File: config.mk
export PLATFORM = ihp-sg13g2
export DESIGN_NAME = gray_counter_param
export DESIGN_NICKNAME = d
export VERILOG_FILES = /design/src/rtl/gray_counter_param.sv
export SDC_FILE = /design/constraint.sdc
export NUM_CORES = 1
export LEC_CHECK = 0
export BUFFER_PORTS_ARGS = -buffer_cell sg13g2_buf_2
export CAP_MARGIN = 5
export CORE_AREA = 20 20 83 86
export CTS_CLUSTER_SIZE = 6
export DETAILED_ROUTE_END_ITERATION = 6
export DIE_AREA = 0 0 103 106
export PLACE_DENSITY = 0.3
export SLEW_MARGIN = 10
export SYNTH_ARGS = -nofsm -noshare
export SYNTH_HDL_FRONTEND = slang
export SYNTH_SLANG_ARGS = --single-unit
File: constraint.sdc
create_clock -name clk -period 1 [get_ports clk]
set_input_delay 0.05 -clock clk [delete_from_list [all_inputs] [get_ports clk]]
set_output_delay 0.05 -clock clk [all_outputs]
set_load 0.05 [all_outputs]
File: src/rtl/gray_counter_param.sv
// gray_counter_param: parametrised up/down Gray sequencer with load, wrap/saturate and terminal count.
// Optional GRAY_STEP_CHECK_EN adds a sticky err output flagging any multi-bit gray change on an en step.
module gray_counter_param #(
    parameter int               WIDTH     = 3,
    parameter bit               SATURATE  = 1'b0,
    parameter logic [WIDTH-1:0] RESET_VAL = '0
) (
    input  logic             clk,
    input  logic             rst,
    input  logic             en,
    input  logic             up,
    input  logic             load,
    input  logic [WIDTH-1:0] load_val,
    output logic [WIDTH-1:0] gray,
    output logic [WIDTH-1:0] bin,
    output logic             tc,
    output logic             wrap
`ifdef GRAY_STEP_CHECK_EN
    ,
    output logic             err
`endif
);
    localparam logic [WIDTH-1:0] MAX = '1;
    logic [WIDTH-1:0] nxt;
    logic             hold_end;
    logic             wrap_nxt;
    always_comb begin
        tc       = up ? bin == MAX : bin == '0;
        hold_end = tc & SATURATE;
        nxt      = load ? load_val : (en & ~hold_end) ? (up ? bin + 1'b1 : bin - 1'b1) : bin;
        wrap_nxt = ~load & en & tc & ~SATURATE;
    end
    // gray is derived from the next binary value so both registers always agree
    always_ff @(posedge clk or posedge rst) begin
        if (rst) begin
            bin  <= RESET_VAL;
            gray <= RESET_VAL ^ (RESET_VAL >> 1);
            wrap <= 1'b0;
        end else begin
            bin  <= nxt;
            gray <= nxt ^ (nxt >> 1);
            wrap <= wrap_nxt;
        end
    end
`ifdef GRAY_STEP_CHECK_EN
    logic [WIDTH-1:0] gray_q;
    logic [WIDTH-1:0] diff;
    logic             stepped;
    always_comb diff = gray ^ gray_q;
    // stepped marks that the current gray came from an en step; loads and reset release leave it low
    always_ff @(posedge clk or posedge rst) begin
        if (rst) begin
            gray_q  <= RESET_VAL ^ (RESET_VAL >> 1);
            stepped <= 1'b0;
            err     <= 1'b0;
        end else begin
            gray_q  <= gray;
            stepped <= ~load & en;
            err     <= err | (stepped & ((diff & (diff - 1'b1)) != '0));
        end
    end
`endif
endmodule
==> qor.yml, run 1 <==
critical_path:
  r2r_cells: 4
  cp-startpoint: "bin[1]$_DFF_PP0_"
  endpoint: "gray[1]$_DFF_PP0_"
  crit_slowest_cell: "a221oi_1"
  critPathKind: "reg2reg"
  cp.required_ps: 1010
  cp_num_cells: 4
  r2r_end: "gray[1]$_DFF_PP0_"
  crit_path_cell_trace: "and4_1 > a21o_1 > a221oi_1 > xnor2_1"
  end_kind: "flip-flop"
  cp-start-kind: "flip-flop"
  critPathBufInv: 0
  cp_top_family: "compound AO/OA/AOI/OAI gates"
  path_max_fanout: 8
  cp_slowest_stage_delay_ps: 230
  regToRegStartpoint: "bin[1]$_DFF_PP0_"
  r2r_slack_ps: 70
  arrival_ps: 940
sta:
  drv_fanout: 0
  slew_headroom: 0.909
  clock_skew_ps: 2.01
  min_period_over_period: 0.931
  slew_viol_final: 0
  finalSetupTns_ps: 0
  tightest_slew_ps: 229
  finalHoldViolCount: 0
  fmax_mhz: 1070
  layout_setup_ws_ps: 69.4
  period_minus_slack_ps: 931
  report.final.setup_viol: 0
yosys:
  syn_nets: 44
  netlist_area_um2: 599
  synth_cell_types: 17
  yosys_warnings: 1
  syn-instance-count: 36
  ys_seq_area_frac: 0.491
  syn_area_per_cell_um2: 16.6
  synth_seq_cells: 6
global_routing:
  antenna_found_initial: 0
  track_usage: 0.0199
  grt_max_degree: 9
  overflow: 0
  grt_pass1_wl_mm: 2.17
  grt_pass1_vias: 328
pwr:
  p_leak_uw: 0.187
  clkPwrFrac: 0.183
  power.share.combinational: 0.264
  p_switching_uw: 204
  p_sw_frac: 0.288
  powerDensity_mw_per_mm2: 906
  seqPwrFrac: 0.553
  intPower_uw: 503
  vdd_drop_max_mv: 3.67
route:
  ant_nets: 0
  drc: 0
  num_vias: 294
  metal4_wirelength_um: 0
  routed_wl_mm: 1.42
  drt_iter0_markers: 10
  drt_first_pass_iters: 2
  wire_per_inst_um: 25.4
  wl_metal3_um: 772
  viasPerCell: 5.25
  wl_metal2_um: 651
clock_network:
  h-tree-depth: 1
  clk_path_buf_depth: 2
  clock-sinks: 6
  path_clk_slew_ps: 40
  cts_tree: "built"
  root_buffer: "buf_2"
  cts_buffers: 3
  clock_latency_ps: 150
  postCtsHoldBufs: 0
outcome:
  outcome: "complete, no violations"
cells_and_area:
  final_cell_mix: "buf_2 (18), dfrbpq_1 (4)"
  fillCellCount: 287
  syn_to_final_growth_pct: 30.3
  utilization: 0.207
  drive_above_1_share: 0.375
  final_nets: 65
  multi_input_area_um2: 287
  final_common_cell: "buf_2"
  diodes: 0
  seqCellArea_um2: 298
placement:
  gp_congestion: 0.521
  portBuffers: 15
  dp_slack_ps: 33.9
  hpwl_mm: 1.14
die:
  pin_count: 16
  fp.dieW_um: 103
  core-area_mm2: 0.00377
  fp.dieH_um: 106
  start_util: 0.159
  num_rows: 16
  die_area_mm2: 0.0109
  taps: 0
run:
  drv_cap: 0
worst_hold_path:
  holdCritPathClass: "in2reg"
layout make-up:
class,instances,area share
Sequential cell,6,0.381
Inverter,2,0.0140
Multi-Input combinational cell,27,0.367
Clock buffer,4,0.0442
Timing Repair Buffer,17,0.193
state kept, by name (all words and copies together) (netlist names):
register	cells
bin	3
wrap	1
gray	2
Yosys cell counts:
master    n  area, um2
dfrbpq_1  6        294
nand2_1   3       21.8
nand2b_1  3       27.2
nand3_1   3       27.2
nor2_1    3       21.8
xnor2_1   3       43.5
a21o_1    2       25.4
a221oi_1  2       29.0
and2_1    2       18.1
inv_1     2       10.9
a21oi_1   1       9.07
and4_1    1       14.5
buf_1     1       7.26
nor2b_1   1       9.07
o21ai_1   1       9.07
or4_2     1       16.3
xor2_1    1       14.5
layer usage:
metal	up-vias	part of all wire	global-route usage
Metal1	167	-	-
Metal2	127	0.46	0.0428
Metal3	0	0.54	0.0375
Metal4	0	0	0
Metal5	-	0	0
worst min path at each step:
stage	endpoint	slack [ps]	depth (start not counted)	from
2_1_floorplan	wrap$_DFF_PP0_	140	2	en
6_report	wrap$_DFF_PP0_	110	3	en
4_1_cts	wrap$_DFF_PP0_	100	3	en
3_3_place_gp	wrap$_DFF_PP0_	270	3	en
5_1_grt	wrap$_DFF_PP0_	110	3	en
3_5_place_dp	wrap$_DFF_PP0_	260	3	en
worst reg2reg max path, stage by stage (launching register included):
cell      delay (ps)
dfrbpq_2         220
and4_1           110
a21o_1           110
a221oi_1         230
xnor2_1          140
power groups by stage:
| stage | Sequential [uW] | Clock, uW | Combinational (uW) |
|---|---|---|---|
| floorplan | 450 | 0 | 65.7 |
| CTS | 390 | 133 | 188 |
| detailed placement | 394 | 0 | 187 |
| finish | 391 | 130 | 186 |
| global route | 395 | 145 | 199 |
| global placement | 394 | 0 | 190 |
per-stage QoR:
| step | area, um2 | hold slack, ps | power, uW | cells |
|---|---|---|---|---|
| 6_report | 780 | 108 | 707 | 56 |
| 5_1_grt | 780 | 111 | 739 | 56 |
| 4_1_cts | 771 | 103 | 711 | 55 |
| 3_5_place_dp | 737 | 260 | 581 | 51 |
| 3_3_place_gp | 737 | 269 | 584 | 51 |
| 2_1_floorplan | 601 | 136 | 516 | 36 |
cells by family (layout without fill, tap and decap cells):
logic type,after synthesis,after routing,synth area share
AO/OA/AOI/OAI,6,6,0.121
flip-flops,6,6,0.491
XOR/XNOR,4,4,0.0970
buffers and inverters,3,23,0.0303
AND/OR/NAND/NOR,17,17,0.261
what timing repair did:
| action | CTS | global route |
|---|---|---|
| gates resized for setup | 0 | 1 |
| setup buffers | 0 | 1 |
| setup endpoints to repair | 0 | 1 |
No activity file was read; power rests on OpenSTA's default activity.
==> run 2, diff against run 1 <==
--- a/config.mk
+++ b/config.mk
@@ -7,2 +7,3 @@
 export LEC_CHECK = 0
+export ABC_CLOCK_PERIOD_IN_PS = 1000
 export BUFFER_PORTS_ARGS = -buffer_cell sg13g2_buf_2
--- a/constraint.sdc
+++ b/constraint.sdc
@@ -3,2 +3,2 @@
 set_output_delay 0.05 -clock clk [all_outputs]
-set_load 0.05 [all_outputs]
+set_load 0.02 [all_outputs]
==> run 2 against run 1 <==
Compared with the run above:
- maximum frequency grew 0.22%
- clock skew grew 1.9 ps
- utilization grew 0.48 points
- largest power group unchanged
- highest routed layer unchanged
==> qor.yml, run 2 (synthesis results as in run 1) <==
clock_network:
  cts_setup_buffers: 0  # unchanged
  cts_tree: "built"  # unchanged
  path_clk_slew_ps: 40  # about the same
  clock_latency_ps: 150  # about the same
  clk_path_buf_depth: 2  # unchanged
  clock-sinks: 6  # unchanged
  cts_resized: 0  # unchanged
  h-tree-depth: 1  # unchanged
  postCtsHoldBufs: 0  # unchanged
  root_buffer: "buf_2"  # unchanged
  cts_buffers: 3  # unchanged
route:
  viasPerCell: 5.34  # was 5.25
  drt_iter0_markers: 13  # was 10
  metal4_wirelength_um: 0  # unchanged
  ant_nets: 0  # unchanged
  wire_per_inst_um: 25.4  # about the same
  routed_wl_mm: 1.50  # was 1.42 mm
  drc: 0  # unchanged
  drt_first_pass_iters: 3  # was 2
  wl_metal3_um: 790  # was 772 um
  num_vias: 315  # was 294
  wl_metal2_um: 709  # was 651 um
cells_and_area:
  reg_top3: "bin (3), gray (2), wrap (1)"  # unchanged
  largest_register_ff_count: 3  # unchanged
  fillCellCount: 286  # was 287
  largest-register: "bin"  # unchanged
  utilization: 0.212  # was 0.207
  final_cell_mix: "buf_2 (18), dfrbpq_1 (6), buf_1 (6)"  # was buf_2 (18), dfrbpq_1 (4)
  final_common_cell: "buf_2"  # unchanged
  drive_above_1_share: 0.322  # was 0.375
  syn_to_final_growth_pct: 33.3  # was 30.3%
  diodes: 0  # unchanged
  final_nets: 69  # was 65
global_routing:
  grt_pass1_wl_mm: 2.22  # was 2.17 mm
  track_usage: 0.0209  # was 0.0199
  grt_pass1_vias: 351  # was 328
  grt_max_degree: 8  # was 9
  antenna_found_initial: 0  # unchanged
  overflow: 0  # unchanged
run:
  drv_cap: 0  # unchanged
critical_path:
  cp_top_family: "XOR/XNOR gates"  # was compound AO/OA/AOI/OAI gates
  cp-start-kind: "flip-flop"  # unchanged
  critPathKind: "reg2reg"  # unchanged
  path_max_fanout: 6  # was 8
  arrival_ps: 950  # was 940 ps
  regToRegStartpoint: "bin[0]$_DFF_PP0_"  # was bin[1]$_DFF_PP0_
  crit_path_cell_trace: "xnor2_1 > a21o_1 > nand3_1 > xor2_1"  # was and4_1 > a21o_1 > a221oi_1 > xnor2_1
  crit_slowest_cell: "dfrbpq_1"  # was a221oi_1
  end_kind: "flip-flop"  # unchanged
  cp-startpoint: "bin[0]$_DFF_PP0_"  # was bin[1]$_DFF_PP0_
  cp.required_ps: 1020  # was 1010 ps
  cp_slowest_stage_delay_ps: 240  # was 230 ps
  critPathBufInv: 0  # unchanged
pwr:
  vdd_drop_max_mv: 0.984  # was 3.67 mV
  powerDensity_mw_per_mm2: 808  # was 906 mW/mm2
  p_leak_uw: 0.186  # was 0.187 uW
worst_hold_path:
  worstHoldStart: "en"  # unchanged
  holdCritPathClass: "in2reg"  # unchanged
sta:
  tightest_slew_ps: 172  # was 229 ps
  slew_headroom: 0.932  # was 0.909
  slew_viol_final: 0  # unchanged
  clock_skew_ps: 3.94  # was 2.01 ps
  finalHoldViolCount: 0  # unchanged
  drv_fanout: 0  # unchanged
  layout_setup_ws_ps: 71.4  # was 69.4 ps
  fmax_mhz: 1080  # was 1070 MHz
  report.final.setup_viol: 0  # unchanged
  min_period_over_period: 0.929  # was 0.931
  period_minus_slack_ps: 929  # was 931 ps
die:
  core-area_mm2: 0.00377  # unchanged
  pin_count: 16  # unchanged
  start_util: 0.159  # unchanged
  taps: 0  # unchanged
  fp.dieH_um: 106  # unchanged
  num_rows: 16  # unchanged
  fp.dieW_um: 103  # unchanged
  die_area_mm2: 0.0109  # unchanged
outcome:
  outcome: "complete, no violations"  # unchanged
placement:
  gp_congestion: 0.521  # about the same
  hpwl_mm: 1.24  # was 1.14 mm
  dp_slack_ps: 35.0  # was 33.9 ps
  portBuffers: 15  # unchanged
==> run 2: cell count changes in the layout (fill, tap and decap cells not counted), sizes merged <==
cell,delta
buf,+3
==> run 2: area by class of cell <==
type / instances / area [um2] / share of cell area
Inverter: 2 / 10.9 / 0.0136
Multi-Input combinational cell: 27 / 287 / 0.359
Sequential cell: 6 / 294 / 0.368
Clock buffer: 3 / 27.2 / 0.0341
Timing Repair Buffer: 21 / 180 / 0.225
==> run 2: report_power, final <==
part | internal (uW) | switching [uW]
registers | 368 | 13.2
logic | 66.8 | 83.7
clock network | 58.9 | 54.2
==> run 2: final timing paths <==
path,endpoint,slack [ps],cells past startpoint
hold reg to reg,gray[1]$_DFF_PP0_,440,3
setup reg to reg,gray[0]$_DFF_PP0_,70,4
setup / recovery,gray[0]$_DFF_PP0_,70,4
hold / removal,wrap$_DFF_PP0_,100,3
max in group asynchronous,bin[0]$_DFF_PP0_,740,2
min in group asynchronous,bin[2]$_DFF_PP0_,240,2
==> run 2: stage by stage <==
step	instance area (um2)	TNS (ps)	instances	hold WS [ps]	total power, uW
3_3_place_gp	764	0	55	276	541
3_5_place_dp	764	0	55	261	538
4_1_cts	791	0	58	101	655
6_report	798	0	59	104	645
2_1_floorplan	599	0	36	136	464
5_1_grt	798	-3.87	59	108	682
==> run 2: routing by layer <==
metal | GRT usage | vias to the layer above | part of all wire
Metal5 | 0 | - | 0
Metal1 | - | 175 | -
Metal4 | 0 | 0 | 0
Metal3 | 0.0388 | 0 | 0.53
Metal2 | 0.0455 | 140 | 0.47
==> run 2: tightest hold or removal path, cell delays in order <==
cell and delay, ps:
buf_2 90, nand2b_1 50, a21oi_1 30
==> run 3, diff against run 2 <==
- CELL_PAD_IN_SITES_DETAIL_PLACEMENT: default -> 2
- CELL_PAD_IN_SITES_GLOBAL_PLACEMENT: default -> 2
- PLACE_DENSITY: 0.3 -> 0.43
- SETUP_SLACK_MARGIN: default -> 0.2
==> run 3 against run 2 <==
Compared with the run above:
- global-route usage barely moved
- clock-buffer cell count did not move
- hold slack improved by 1.9 ps
- first-iteration DRC count fell by 46%
- cell count rose by 3.4%
- combinational power rose by 8%
- register-to-register slack improved by 50 ps
==> qor.yml, run 3 (synthesis results as in run 1) <==
worst_hold_path:
  holdCritPathClass: "in2reg"  # unchanged
critical_path:
  cp.required_ps: 950  # was 1020 ps
  crit_slowest_cell: "or4_2"  # was dfrbpq_1
  crit_path_cell_trace: "buf_2 > or4_2 > nand2_2 > buf_8"  # was xnor2_1 > a21o_1 > nand3_1 > xor2_1
  critPathKind: "reg2out"  # was reg2reg
  critPathBufInv: 2  # was 0
  cp_slowest_stage_delay_ps: 260  # was 240 ps
  end_kind: "output port"  # was flip-flop
  path_max_fanout: 6  # unchanged
  cp-start-kind: "flip-flop"  # unchanged
  cp_top_family: "simple AND/OR/NAND/NOR gates"  # was XOR/XNOR gates
  arrival_ps: 830  # was 950 ps
route:
  drt_first_pass_iters: 2  # was 3
  ant_nets: 0  # unchanged
  wire_per_inst_um: 24.9  # was 25.4 um
  routed_wl_mm: 1.52  # was 1.50 mm
  drc: 0  # unchanged
  drt_iter0_markers: 7  # was 13
  num_vias: 314  # was 315
  viasPerCell: 5.15  # was 5.34
cells_and_area:
  reg_top3: "bin (3), gray (2), wrap (1)"  # unchanged
  final_common_cell: "buf_2"  # unchanged
  drive_above_1_share: 0.410  # was 0.322
  syn_to_final_growth_pct: 40.3  # was 33.3%
  multi_input_area_um2: 290  # was 287 um2
  seqCellArea_um2: 298  # was 294 um2
  largest-register: "bin"  # unchanged
  fillCellCount: 295  # was 286
  final_nets: 71  # was 69
  largest_register_ff_count: 3  # unchanged
  diodes: 0  # unchanged
  final_cell_mix: "buf_2 (20), buf_1 (5), dfrbpq_1 (4)"  # was buf_2 (18), dfrbpq_1 (6), buf_1 (6)
clock_network:
  cts_buffers: 3  # unchanged
  clk_path_buf_depth: 2  # unchanged
  root_buffer: "buf_2"  # unchanged
  postCtsHoldBufs: 0  # unchanged
  path_clk_slew_ps: 40  # about the same
  clock-sinks: 6  # unchanged
  clock_latency_ps: 150  # about the same
  cts_tree: "built"  # unchanged
  h-tree-depth: 1  # unchanged
placement:
  gp_congestion: 0.507  # was 0.521
  portBuffers: 15  # unchanged
  hpwl_mm: 1.18  # was 1.24 mm
run:
  drv_cap: 0  # unchanged
global_routing:
  grt_pass1_wl_mm: 2.25  # was 2.22 mm
  overflow: 0  # unchanged
  track_usage: 0.0204  # was 0.0209
  grt_pass1_vias: 352  # was 351
  antenna_found_initial: 0  # unchanged
  grt_max_degree: 8  # unchanged
die:
  fp.dieH_um: 106  # unchanged
  fp.dieW_um: 103  # unchanged
  die_area_mm2: 0.0109  # unchanged
  start_util: 0.159  # unchanged
  pin_count: 16  # unchanged
  num_rows: 16  # unchanged
  taps: 0  # unchanged
  core-area_mm2: 0.00377  # unchanged
sta:
  slew_viol_final: 0  # unchanged
  clock_skew_ps: 5.72  # was 3.94 ps
  finalHoldViolCount: 0  # unchanged
  rsz0062_at_grt: "true"
  period_minus_slack_ps: 878  # was 929 ps
  fin_hold_ws_ps: 106  # was 104 ps
  finalSetupTns_ps: 0  # unchanged
  drv_fanout: 0  # unchanged
  report.final.setup_viol: 0  # unchanged
  tightest_slew_ps: 168  # was 172 ps
  min_period_over_period: 0.878  # was 0.929
  fmax_mhz: 1140  # was 1080 MHz
  slew_headroom: 0.933  # was 0.932
outcome:
  outcome: "complete, no violations"  # unchanged
pwr:
  powerDensity_mw_per_mm2: 790  # was 808 mW/mm2
  vdd_drop_max_mv: 0.769  # was 0.984 mV
  p_leak_uw: 0.183  # was 0.186 uW
run 3: changes by cell type in the layout (fill, tap and decap cells not counted), sizes merged:
cell / delta
buf: +2
run 3: worst paths after layout:
check	start	end	cells past startpoint	slack (ps)
worst max-delay path	bin[0]$_DFF_PP0_	tc	4	120
worst min register to register	bin[2]$_DFF_PP0_	wrap$_DFF_PP0_	2	400
worst min-delay path	en	wrap$_DFF_PP0_	3	110
min in group asynchronous	rst	bin[0]$_DFF_PP0_	2	230
max in group asynchronous	rst	gray[0]$_DFF_PP0_	2	740
worst max register to register	bin[0]$_DFF_PP0_	gray[1]$_DFF_PP0_	5	120
run 3: layout make-up:
class | count | area share
flip-flops and latches | 6 | 0.354
multi-input cells | 27 | 0.346
repair buffers | 23 | 0.255
clock buffers | 3 | 0.0324
inverters | 2 | 0.0130
run 3: through the flow:
stage                util  cells  instance area (um2)  power, uW  setup WS, ps
floorplan               -     36                  602        467           171
global placement    0.196     51                  738        536          17.1
detailed placement  0.196     51                  738        533          67.3
CTS                 0.215     60                  811        660          81.2
global route        0.223     61                  840        697          61.8
finish              0.223     61                  840        664           122
run 3: where the power goes:
group          internal, uW  switching (uW)  total (uW)
Combinational          78.7            84.4         163
Clock                  58.9            54.4         113
Sequential              371            16.0         387
Total                   509             155         664
run 3: repair_timing:
action | in CTS | in global routing
setup endpoints to repair | 4 | 5
endpoints found under the hold margin | 0 | 0
resized for setup | 0 | 3
pin swaps | 6 | 3
setup buffers | 6 | 1
run 3: layer usage:
layer / up-vias / share of wire / wire (um) / GRT usage
Metal2: 136 / 0.47 / 711 / 0.0460
Metal4: 0 / 0 / 0 / 0
Metal3: 0 / 0.53 / 805 / 0.0369
Metal1: 178 / - / - / -
Metal5: - / 0 / 0 / 0
run 3: worst min-delay path: stages:
cell and delay (ps):
buf_2 90, nand2b_1 50, a21oi_1 30
